<file path="src/rtl/game_pkg.sv">
// rtl/game_pkg.sv - shared game constants and star_tally state encoding
//
// Purpose: state encoding for the star tally FSM and default level
// constants (stars in the current level, HUD flash length in frames).
// Ports: none (package).
package game_pkg;

  typedef enum logic [1:0] {
    ST_IDLE  = 2'd0,
    ST_FLASH = 2'd1,
    ST_DONE  = 2'd2
  } state_t;

  localparam int LEVEL_NUM_STARS  = 4;
  localparam int DEF_FLASH_FRAMES = 30;

endpackage

</file>
<file path="src/rtl/star_edge_popcount.sv">
// rtl/star_edge_popcount.sv - popcount and lowest set index of a star rise vector
//
// Purpose: combinational helper for star_tally; counts newly touched stars
// and reports the lowest index among them.
// Ports:
//   rise_i     in  [N-1:0]  rising-edge vector, bit i from star i
//   pop_o      out [CW:0]   number of set bits in rise_i
//   low_idx_o  out [3:0]    lowest set index in rise_i (0 when none set)
module star_edge_popcount #(
  parameter int N  = 4,
  parameter int CW = 4
) (
  input  logic [N-1:0] rise_i,
  output logic [CW:0]  pop_o,
  output logic [3:0]   low_idx_o
);

  // Scan from the top down so the last assignment is the lowest set bit.
  always_comb begin
    pop_o     = '0;
    low_idx_o = '0;
    for (int i = N - 1; i >= 0; i--) begin
      if (rise_i[i]) begin
        pop_o     = pop_o + (CW + 1)'(1);
        low_idx_o = 4'(i);
      end
    end
  end

endmodule

</file>
<file path="src/rtl/star_tally.sv">
// rtl/star_tally.sv - collected-star counter, HUD flash timer and level-complete flag
//
// Purpose: turns sticky per-star touch levels into collection events,
// keeps a saturating collected count, runs the HUD flash timer and
// raises a sticky level-complete flag.
// Ports:
//   sys_clk        in   system clock, rising edge
//   RST            in   asynchronous active-high reset
//   touch_star     in   [NUM_STARS-1:0] sticky touch levels
//   frame_tick     in   one-cycle pulse per video frame
//   game_restart   in   one-cycle pulse, clears the tally
//   star_count     out  [COUNT_W-1:0] stars collected
//   new_star       out  one-cycle pulse after a collection
//   last_star_id   out  [3:0] index of most recent collection
//   flash_active   out  HUD highlight / blink enable
//   all_collected  out  sticky, every star taken
module star_tally
  import game_pkg::*;
#(
  parameter int NUM_STARS    = LEVEL_NUM_STARS,
  parameter int COUNT_W      = 4,
  parameter int FLASH_FRAMES = DEF_FLASH_FRAMES,
  parameter int FRAME_W      = 6
) (
  input  logic                 sys_clk,
  input  logic                 RST,
  input  logic [NUM_STARS-1:0] touch_star,
  input  logic                 frame_tick,
  input  logic                 game_restart,
  output logic [COUNT_W-1:0]   star_count,
  output logic                 new_star,
  output logic [3:0]           last_star_id,
  output logic                 flash_active,
  output logic                 all_collected
);

  localparam logic [COUNT_W:0]   NUM_W     = (COUNT_W + 1)'(NUM_STARS);
  localparam logic [FRAME_W-1:0] FRAMES_LD = FRAME_W'(FLASH_FRAMES);

  state_t               state_q, state_d;
  logic [NUM_STARS-1:0] touch_prev_q;
  logic [COUNT_W-1:0]   count_q, count_d;
  logic                 new_q, new_d;
  logic [3:0]           last_q, last_d;
  logic                 flash_q, flash_d;
  logic                 all_q, all_d;
  logic [FRAME_W-1:0]   frames_q, frames_d;

  logic [NUM_STARS-1:0] rise;
  logic [COUNT_W:0]     pop;
  logic [3:0]           low_idx;
  logic [COUNT_W:0]     sum;
  logic [COUNT_W-1:0]   sat_count;
  logic                 hit;
  logic                 completes;

  assign rise = touch_star & ~touch_prev_q;

  star_edge_popcount #(
    .N  (NUM_STARS),
    .CW (COUNT_W)
  ) u_edge (
    .rise_i    (rise),
    .pop_o     (pop),
    .low_idx_o (low_idx)
  );

  // Sum is one bit wider than the count so it cannot wrap before saturation.
  assign sum       = {1'b0, count_q} + pop;
  assign sat_count = (sum >= NUM_W) ? NUM_W[COUNT_W-1:0] : sum[COUNT_W-1:0];
  assign completes = (sum >= NUM_W);
  // Once DONE the tally is frozen; restart discards any coincident rise.
  assign hit = (|rise) && !game_restart &&
               ((state_q == ST_IDLE) || (state_q == ST_FLASH));

  always_comb begin
    state_d  = state_q;
    count_d  = count_q;
    new_d    = 1'b0;
    last_d   = last_q;
    flash_d  = flash_q;
    all_d    = all_q;
    frames_d = frames_q;
    if (game_restart) begin
      state_d  = ST_IDLE;
      count_d  = '0;
      flash_d  = 1'b0;
      all_d    = 1'b0;
      frames_d = '0;
    end else if (hit) begin
      // A rise outranks a coincident frame_tick: the timer reloads.
      count_d = sat_count;
      new_d   = 1'b1;
      last_d  = low_idx;
      flash_d = 1'b1;
      if (completes) begin
        state_d  = ST_DONE;
        all_d    = 1'b1;
        frames_d = '0;
      end else begin
        state_d  = ST_FLASH;
        frames_d = FRAMES_LD;
      end
    end else begin
      case (state_q)
        ST_IDLE: ;
        ST_FLASH: begin
          if (frame_tick) begin
            if (frames_q <= FRAME_W'(1)) begin
              frames_d = '0;
              state_d  = ST_IDLE;
              flash_d  = 1'b0;
            end else begin
              frames_d = frames_q - FRAME_W'(1);
            end
          end
        end
        ST_DONE: begin
          if (frame_tick) flash_d = ~flash_q;
        end
        default: begin
          state_d  = ST_IDLE;
          flash_d  = 1'b0;
          frames_d = '0;
        end
      endcase
    end
  end

  always_ff @(posedge sys_clk or posedge RST) begin
    if (RST) begin
      state_q      <= ST_IDLE;
      touch_prev_q <= '0;
      count_q      <= '0;
      new_q        <= 1'b0;
      last_q       <= '0;
      flash_q      <= 1'b0;
      all_q        <= 1'b0;
      frames_q     <= '0;
    end else begin
      state_q      <= state_d;
      touch_prev_q <= touch_star;
      count_q      <= count_d;
      new_q        <= new_d;
      last_q       <= last_d;
      flash_q      <= flash_d;
      all_q        <= all_d;
      frames_q     <= frames_d;
    end
  end

  assign star_count    = count_q;
  assign new_star      = new_q;
  assign last_star_id  = last_q;
  assign flash_active  = flash_q;
  assign all_collected = all_q;

endmodule
</file>
<file path="config.mk">
export PLATFORM = ihp-sg13g2
export DESIGN_NAME = star_tally
export DESIGN_NICKNAME = d
export VERILOG_FILES = /design/src/rtl/game_pkg.sv /design/src/rtl/star_edge_popcount.sv /design/src/rtl/star_tally.sv
export SDC_FILE = /design/constraint.sdc
export NUM_CORES = 1
export LEC_CHECK = 0
export BUFFER_PORTS_ARGS = -buffer_cell sg13g2_buf_2
export CORE_AREA = 22 22 85 88
export DETAILED_ROUTE_END_ITERATION = 12
export DIE_AREA = 0 0 107 110
export HOLD_SLACK_MARGIN = 0.1
export PLACE_DENSITY_LB_ADDON = 0.08
export SKIP_CTS_REPAIR_TIMING = 1
export SYNTH_ARGS = -nofsm -noshare
export SYNTH_HDL_FRONTEND = slang
export SYNTH_HIERARCHICAL = 1
export SYNTH_SLANG_ARGS = --single-unit
</file>
<file path="constraint.sdc">
create_clock -name sys_clk -period 2.8 [get_ports sys_clk]
set_input_delay 0.28 -clock sys_clk [delete_from_list [all_inputs] [get_ports sys_clk]]
set_output_delay 0.28 -clock sys_clk [all_outputs]
set_load 0.01 [all_outputs]
</file>
==> results of run 1 <==
==> cells in the mapped netlist <==
cell / number
or2_1: 3
nor2b_2: 1
a21oi_1: 7
nand4_1: 2
nor3_2: 2
buf_2: 1
xnor2_1: 2
buf_4: 1
mux2_1: 4
buf_1: 5
nand3b_1: 5
xor2_1: 1
nor4_1: 7
and2_1: 3
nor2_1: 7
or2_2: 1
tielo: 2
dfrbpq_1: 22
or4_1: 3
a21o_1: 5
nand3_1: 7
inv_1: 12
nand2_1: 8
o21ai_1: 10
nand2b_1: 2
and3_2: 1
nor3_1: 3
nor2b_1: 8
a221oi_1: 5
a22oi_1: 3
==> cells by family after synthesis <==
kind of cell | after synthesis | share of synthesized area
buf+inv | 19 | 0.0550
mux | 4 | 0.0319
compound gates | 30 | 0.142
other cells | 2 | 0.00638
xor+xnor | 3 | 0.0191
flops | 22 | 0.474
simple gates | 63 | 0.272
==> power by group through the flow <==
stage                     Combinational [µW]  Sequential (µW)  Clock, µW
final                                    123              489        104
after global routing                     138              493        117
after CTS                                124              490        107
after detailed placement                 124              497          0
after global placement                   121              495          0
after floorplan                         79.2              498          0
==> layout make-up <==
type	instances	share of cell area
inverter	12	0.0263
clock inverter	2	0.00438
sequential	22	0.434
multi-input combinational	100	0.426
clock buffer	5	0.0183
tie	5	0.0146
timing repair buffer	22	0.0767
==> how the worst max path moves through the flow <==
stage | cells past startpoint | end
after floorplan | 8 | star_count[0]
after global placement | 9 | frames_q[1]
after detailed placement | 9 | star_count[0]
after CTS | 8 | frames_q[4]
after global routing | 8 | frames_q[3]
final | 8 | frames_q[4]
==> layer usage <==
metal	GRT usage	vias to the layer above	routed length, µm	part of all wire
Metal5	0	-	0	0
Metal4	0	0	167	0.044
Metal3	0.0723	39	1560	0.42
Metal2	0.125	474	2030	0.54
Metal1	-	564	-	-
==> sequential cells by signal, indices dropped and copies added, names as in the netlist <==
register       cells
all_collected      1
flash_active       1
frames_q           6
last_star_id       4
new_star           1
star_count         3
state_q            2
touch_prev_q       4
==> per-stage QoR <==
step | hold WS [ns] | std cells | total power, µW | instance area (µm²) | setup WS, ns
after global placement | 0.279 | 161 | 616 | 2430 | 1.03
final | 0.164 | 168 | 716 | 2480 | 1.13
after floorplan | 0.248 | 146 | 577 | 2300 | 1.22
after detailed placement | 0.278 | 161 | 621 | 2430 | 0.964
after global routing | 0.141 | 168 | 747 | 2480 | 0.987
after CTS | 0.155 | 168 | 722 | 2480 | 1.14
==> placed cells by master (no fill, tap or decap) <==
cell and instances:
a21o_1 5, a21oi_1 7, a221oi_1 5, a22oi_1 3, and2_1 3, and3_2 1
buf_1 5, buf_2 22, dfrbpq_1 22, inv_1 14, mux2_1 4, nand2_1 8
nand2b_1 2, nand3_1 7, nand3b_1 5, nand4_1 2, nor2_1 7, nor2b_1 8
nor2b_2 1, nor3_1 3, nor3_2 2, nor4_1 7, o21ai_1 10, or2_1 3
or2_2 1, or4_1 3, tielo 5, xnor2_1 2, xor2_1 1
==> worst max-delay path, cell delays in order (launching register included) <==
cell and delay [ns]:
dfrbpq_1 0.18, nor2b_1 0.20, xnor2_1 0.16, xnor2_1 0.26, nand3_1 0.22, o21ai_1 0.10
or2_1 0.15, a21o_1 0.18, nand3_1 0.09
==> impl_results.md, run 1 <==
* Drt total wl at 3760 µm
* Layout area overhead at 9.17%
* Max_cap viols at 0
* Chip height at 110 µm
* CTS tree: done
* Pre-antenna DRT Iters at 4
* Clk slew on worst S/H paths at roughly 0.07 ns
* Width of the die at 107 µm
* Max-fanout violation count at 0
* R2R depth at 8
* Crit share post-route at 0.595
* GRT Util Overall at 0.0478
* Fill count at 220
* Setup TNS Final at 0 ns
* DR vias/cell at between 6 and 7
* CP Data Required Time at 2.87 ns
* N_diodes at 0
* Hold wc startpoint: touch_star[0]
* Yosys top cell by area: dfrbpq_1
* Worst setup EP type: flop
* Core Region at 4040 µm²
* Crit-path max FO at 8
* FF-to-FF Start: touch_prev_q[3]
* Initial DRC Count at 83
* Sequential share of the synthesized area at 0.474
* WL per Instance at 22.4 µm
* Distinct cells, synth at 30
* Switching Share at 0.211
* PwrDens at 288 nW/µm²
* Die area at between 10,000 and 15,000 µm²
* Internal cell power at 565 µW
* Reg-to-reg setup timing slack at between 1 and 1.5 ns
* Max VDD drop at just under 3000 µV
* Vias at around 1,100
* Critical Setup Path Class: flop to flop
* Port bufs at 17
* Hold endpoint: touch_prev_q[0]
* Post-synth top area share at 0.474
* CTS buffer count at 5
* Status: complete, no violations
* First-pass GRT wire length at around 6000 µm
* Setup Skew at ~0.011 ns
* Count of final max-slew check failures at 0
* Rel. slew slack at 0.819
* Gpl congestion at 0.474
* Setup violators final at 0
* RSZ-0062 raised after global routing: false
* Crit path launch type: flop
* Worst setup startpoint: touch_prev_q[3]
* Switching pwr at 151 µW
* Multi-input gate area at 1060 µm²
* GR Overflow Total at 0
* Hold WC Path Type: primary input to flop
* Comb pwr share at 0.171
* H-Tree Depth at 2
* Worst EP arrival at 1.74 ns
* Leakage dissipation at 0.108 µW
* Fmax at between 0.6 and 0.7 GHz
* Share of cells above drive strength 1 at 0.161
* Syn. warnings at 4
* # rows at 17
* DRC viols at 0
* Root buffer cell: buf_2
* Detailed-placement wirelength estimate at 2910 µm
* NumNets Final at between 150 and 200
* Fin util at 0.615
* Critical R2R Capture: frames_q[4]
* Register area at 1080 µm²
* Synth Instances at 143
* Worst slew pin tran at 0.454 ns
* Vias in the first global route at 1,046
* Min Clock Period, post-route at about 1.7 ns
* Pin count of the biggest net entering global routing at 9
* Tapcells at 0
* Mapped Avg Cell Area at ~16 µm²
* Post-synthesis cell area at 2280 µm²
* Clock tree sinks at 22
* Starting Density at 0.563
* Clock latency on the worst-skew pair at 0.20 ns
* Antenna Nets Post-Route at 0
* Worst Hold Path Cells at 1
* Clk pwr share at 0.145
* Sequential Power Share at 0.684
* Longest Clk Path Bufs at 2
* Hold Fails Final Rpt at 0
* Initial antenna violation count at 0
* Top post-synthesis cells by area: dfrbpq_1 47%, o21ai_1 4.0%, nor4_1 3.3%
* IO Count at 19
* Yosys reg bits at 22
No activity file was read; power rests on OpenSTA's default activity.
==> inputs of run 2 (changes only) <==
CORE_AREA = not set   (was 22 22 85 88)
CORE_MARGIN = 22   (was not set)
CORE_UTILIZATION = 57   (was not set)
DIE_AREA = not set   (was 0 0 107 110)
clock period = 1.55 ns   (was 2.8 ns; I/O delays follow)
==> impl_results.md, run 2 (synthesis gave the netlist of run 1 again) <==
* CP peak stage delay at 0.19 ns (-0.07 ns)
* Min Clock Period, post-route at 1.40 ns (-0.269 ns)
* Initial antenna violation count at 0 (unchanged)
* Fmax at 0.716 GHz (+19%)
* Longest Clk Path Bufs at 2 (unchanged)
* Worst setup startpoint: touch_prev_q[0]
* Hold Fails Final Rpt at 0 (unchanged)
* Core Region at 3800 µm² (-5.9%)
* Max-fanout violation count at 0 (unchanged)
* Tapcells at 0 (unchanged)
* Placed cell areas at 2500 µm² (+3.0%)
* CP Data Required Time at 1.61 ns (-1.26 ns)
* Worst setup EP type: flop
* Fin util at 0.691 (+0.0766)
* GRT Util Overall at 0.0521 (+0.00428)
* Critical R2R Capture: frames_q[1]
* Hold WC Path Type: primary input to flop
* Antenna Nets Post-Route at 0 (unchanged)
* Detailed-placement wirelength estimate at 3070 µm (+5.3%)
* Vias in the first global route at 1,176 (+12%)
* # rows at 16 (-1)
* R2R depth at 8 (unchanged)
* Largest Register: frames_q
* IO Count at 19 (unchanged)
* Starting Density at 0.598 (+0.0352)
* Buffers and inverters on the worst path at 0 (unchanged)
* Crit path launch type: flop
* Worst slew pin tran at 0.315 ns (-0.139 ns)
* Worst-path cell chain: nor2b_2, xor2_1, xnor2_1, a21oi_1, o21ai_1, or2_1, a21o_1, nand3_1
* Share of cells above drive strength 1 at 0.159 (-0.00137)
* Gpl congestion at 0.474 (+0.11%)
* Worst EP arrival at 1.46 ns (-0.28 ns)
* PwrDens at 497 nW/µm² (+72%)
* Initial DRC Count at 69 (-17%)
* Status: complete, no violations
* H-Tree Depth at 2 (unchanged)
* Vias at 1,116 (+3.6%)
* First-pass GRT wire length at 6510 µm (+6.5%)
* Layout area overhead at 15.6%
* Port bufs at 17 (unchanged)
* Pin count of the biggest net entering global routing at 9 (unchanged)
* WL per Instance at 21.5 µm (-4.0%)
* Count of final max-slew check failures at 0 (unchanged)
* Chip height at 107 µm (-2.6%)
* Critical Path Stages at 8 (unchanged)
* Root buffer cell: buf_2
* Most frequent cells in the layout: 22 x dfrbpq_1, 22 x buf_2, 15 x buf_1, 14 x inv_1, 10 x o21ai_1
* Clock latency on the worst-skew pair at 0.19 ns (about the same)
* Final Cell Area at 2630 µm² (+5.8%)
* DRC viols at 0 (unchanged)
* CTS tree: done
* Fill count at 194 (-12%)
* DR vias/cell at 6.13 (-4.3%)
* Reg-to-reg setup timing slack at 0.15 ns (-0.98 ns)
* Pre-antenna DRT Iters at 4 (unchanged)
* Width of the die at 107 µm (+0.17%)
* Hold wc startpoint: game_restart
* Drt total wl at 3910 µm (+4.0%)
* Leakage dissipation at 0.0849 µW (-21%)
* Critical Setup Path Class: flop to flop
* Max_cap viols at 0 (unchanged)
* GR Overflow Total at 0 (unchanged)
* Crit share post-route at 0.901 (+0.306)
* Die area at 11,500 µm² (-2.4%)
* Largest register FFs at 6 (unchanged)
* CP max stage cell: dfrbpq_1
* Clock tree sinks at 22 (unchanged)
* Rel. slew slack at 0.874 (+0.0553)
* FF-to-FF Start: touch_prev_q[0]
* N_diodes at 0 (unchanged)
* Setup violators final at 0 (unchanged)
* Clk slew on worst S/H paths at 0.07 ns (about the same)
* Max VDD drop at 2380 µV (-19%)
* NumNets Final at 190 (+8.0%)
* Crit path max-delay family: compound AO/OA/AOI/OAI gates
* Crit-path max FO at 5 (-3)
* CP endpoint: frames_q[1]
* Setup Skew at 0.0142 ns (+0.00340 ns)
* CTS buffer count at 5 (unchanged)
-- run 2: worst min path at each step --
stage	to	slack, ns	cells past startpoint
after floorplan	touch_prev_q[0]	0.19	0
after global placement	touch_prev_q[3]	0.25	1
after detailed placement	touch_prev_q[3]	0.25	1
after CTS	touch_prev_q[2]	0.03	1
after global routing	all_collected	0.17	3
final	all_collected	0.19	3
-- run 2: worst reg2reg max path: cells and delay by family (launching register included) --
kind             cells  stage delay (ns)
AO/OA/AOI/OAI        3             0.43
AND/OR/NAND/NOR      3             0.35
XOR/XNOR             2             0.30
flip-flops           1             0.19
-- run 2: routing by layer --
layer / up-vias / wire, µm / global-route usage
Metal1: 596 / - / -
Metal2: 504 / 2040 / 0.127
Metal3: 16 / 1790 / 0.0839
Metal4: 0 / 88 / 0.00307
Metal5: - / 0 / 0
-- run 2: final cells by class --
type	count	area, µm²	share of cell area
Timing Repair Buffer	36	328	0.125
Clock inverter	2	10.9	0.00414
Tie cell	5	36.3	0.0138
Clock buffer	5	45.4	0.0173
Inverter	12	65.3	0.0248
Multi-Input combinational cell	100	1070	0.405
Sequential cell	22	1080	0.410
-- run 2: power by group --
part	switching (µW)	internal, µW
Combinational	124	113
Clock	117	68.5
Sequential	33.2	850
Total	273	1030
-- run 2: through the flow --
step	hold WS (ns)	setup slack, ns	power, µW	setup TNS [ns]	cells
2_1_floorplan	0.187	0.0951	1040	0	146
3_3_place_gp	0.251	0.0606	1120	0	171
3_5_place_dp	0.251	0.0210	1130	0	171
4_1_cts	0.0346	0.0809	1310	0	178
5_1_grt	0.175	-0.0367	1360	-0.119	182
6_report	0.187	0.153	1310	0	182
==> inputs of run 3 (changes only) <==
REMOVE_ABC_BUFFERS = 1   (was not set)
==> impl_results.md, run 3 (synthesis gave the netlist of run 1 again) <==
* Status: complete, no violations
* Rel. slew slack at 0.871 (-0.00315)
* CP peak stage delay at 0.19 ns (about the same)
* GRT Util Overall at 0.0543 (+0.00226)
* Drt total wl at 4210 µm (+7.5%)
* Setup Skew at 0.00696 ns (-0.00729 ns)
* CTS buffer count at 5 (unchanged)
* # rows at 16 (unchanged)
* Largest register FFs at 6 (unchanged)
* Clock tree sinks at 22 (unchanged)
* Clk slew on worst S/H paths at 0.07 ns (about the same)
* Clock latency on the worst-skew pair at 0.20 ns (about the same)
* Crit path max-delay family: simple AND/OR/NAND/NOR gates
* WL per Instance at 23.6 µm (+10%)
* Buffers and inverters on the worst path at 1 (+1)
* FF-to-FF Start: touch_prev_q[3]
* Vias at 1,127 (+0.99%)
* Chip height at 107 µm (unchanged)
* Max-fanout violation count at 0 (unchanged)
* Starting Density at 0.598 (unchanged)
* CP Data Required Time at 1.64 ns (+0.03 ns)
* Layout area overhead at 14.4%
* Min Clock Period, post-route at 1.43 ns (+0.0283 ns)
* Hold WC Path Type: primary input to flop
* Core Region at 3800 µm² (unchanged)
* DR vias/cell at 6.33 (+3.3%)
* Detailed-placement wirelength estimate at 3230 µm (+5.2%)
* Crit-path max FO at 6 (+1)
* Setup violators final at 0 (unchanged)
* CTS tree: done
* CP max stage cell: dfrbpq_1
* First-pass GRT wire length at 6720 µm (+3.3%)
* Die area at 11,500 µm² (unchanged)
* Worst EP arrival at 1.51 ns (+0.05 ns)
* Pre-antenna DRT Iters at 4 (unchanged)
* CP endpoint: star_count[0]
* Gpl congestion at 0.473 (-0.19%)
* Fmax at 0.702 GHz (-2.0%)
* Critical Path Stages at 9 (+1)
* Share of cells above drive strength 1 at 0.180 (+0.0204)
* GR Overflow Total at 0 (unchanged)
* Port bufs at 17 (unchanged)
* Hold Fails Final Rpt at 0 (unchanged)
* Leakage dissipation at 0.0878 µW (+3.4%)
* Width of the die at 107 µm (unchanged)
* Reg-to-reg setup timing slack at 0.12 ns (-0.03 ns)
* Worst-path cell chain: nor2b_1, buf_2, and3_2, nor3_2, a21o_1, a221oi_1, nand4_1, o21ai_1, or4_1
* R2R depth at 9 (+1)
* Antenna Nets Post-Route at 0 (unchanged)
* RSZ-0062 raised after global routing: false
* Most common cell after layout, fill and taps aside: buf_2
* NumNets Final at 186 (-2.1%)
* PwrDens at 505 nW/µm² (+1.8%)
* Tapcells at 0 (unchanged)
* Dpl cells at 167 (-2.3%)
* Root buffer cell: buf_2
* Crit path launch type: flop
* Worst slew pin tran at 0.323 ns (+0.00789 ns)
* Worst setup startpoint: touch_prev_q[3]
* Worst setup EP type: flop
* Max VDD drop at 3580 µV (+51%)
* Max_cap viols at 0 (unchanged)
* Finished Layout Cells at 178 (-2.2%)
* Critical R2R Capture: star_count[0]
* H-Tree Depth at 2 (unchanged)
* Initial antenna violation count at 0 (unchanged)
* DRC viols at 0 (unchanged)
* N_diodes at 0 (unchanged)
* Longest Clk Path Bufs at 2 (unchanged)
* Count of final max-slew check failures at 0 (unchanged)
* Vias in the first global route at 1,123 (-4.5%)
* IO Count at 19 (unchanged)
* Pin count of the biggest net entering global routing at 9 (unchanged)
* Most frequent cells in the layout: 25 x buf_2, 22 x dfrbpq_1, 14 x inv_1, 10 x o21ai_1
* Total power at 1320 µW (+0.77%)
* Largest Register: frames_q
* Critical Setup Path Class: flop to flop
* Initial DRC Count at 99 (+43%)
* Crit share post-route at 0.919 (+0.0183)
==> run 3: worst min-delay path, cell delays in order <==
cell and delay, ns:
buf_2 0.08, nand2b_1 0.08, o21ai_1 0.04
==> run 3: layout make-up <==
cell class	count	area, µm²
flip-flops and latches	22	1080
tie cells	5	36.3
clock inverters	2	10.9
repair buffers	32	305
multi-input cells	100	1060
inverters	12	65.3
clock buffers	5	45.4
fillers	193	1200
==> run 3: how the worst min path moves through the flow <==
stage / cells past startpoint / start / to
after CTS: 1 / touch_star[3] / touch_prev_q[3]
after global placement: 1 / touch_star[0] / touch_prev_q[0]
final: 3 / game_restart / all_collected
after detailed placement: 1 / touch_star[0] / touch_prev_q[0]
after global routing: 3 / game_restart / all_collected
after floorplan: 0 / touch_star[0] / touch_prev_q[0]
==> run 3: power breakdown <==
part | internal [µW] | total, µW | switching, µW
combinational | 113 | 241 | 128
sequential | 850 | 886 | 35.5
clock | 68.5 | 189 | 121
==> run 3: per-layer routing <==
metal   up-vias  wire length [µm]  GRT usage
Metal1      585                 -          -
Metal2      506              2340      0.153
Metal3       36              1660     0.0741
Metal4        0               205    0.00132
Metal5        -                 0          0
==> run 3: through the flow <==
stage                     TNS, ns  hold slack, ns  setup WS (ns)  area (µm²)   util
after floorplan                 0           0.187         0.0951        2240      -
after global placement          0           0.251         0.0622        2470  0.651
after detailed placement  -0.0412           0.252        -0.0128        2470  0.651
after CTS                       0          0.0346         0.0449        2530  0.666
after global routing            0           0.191        0.00417        2600  0.685
final                           0           0.193          0.125        2600  0.685
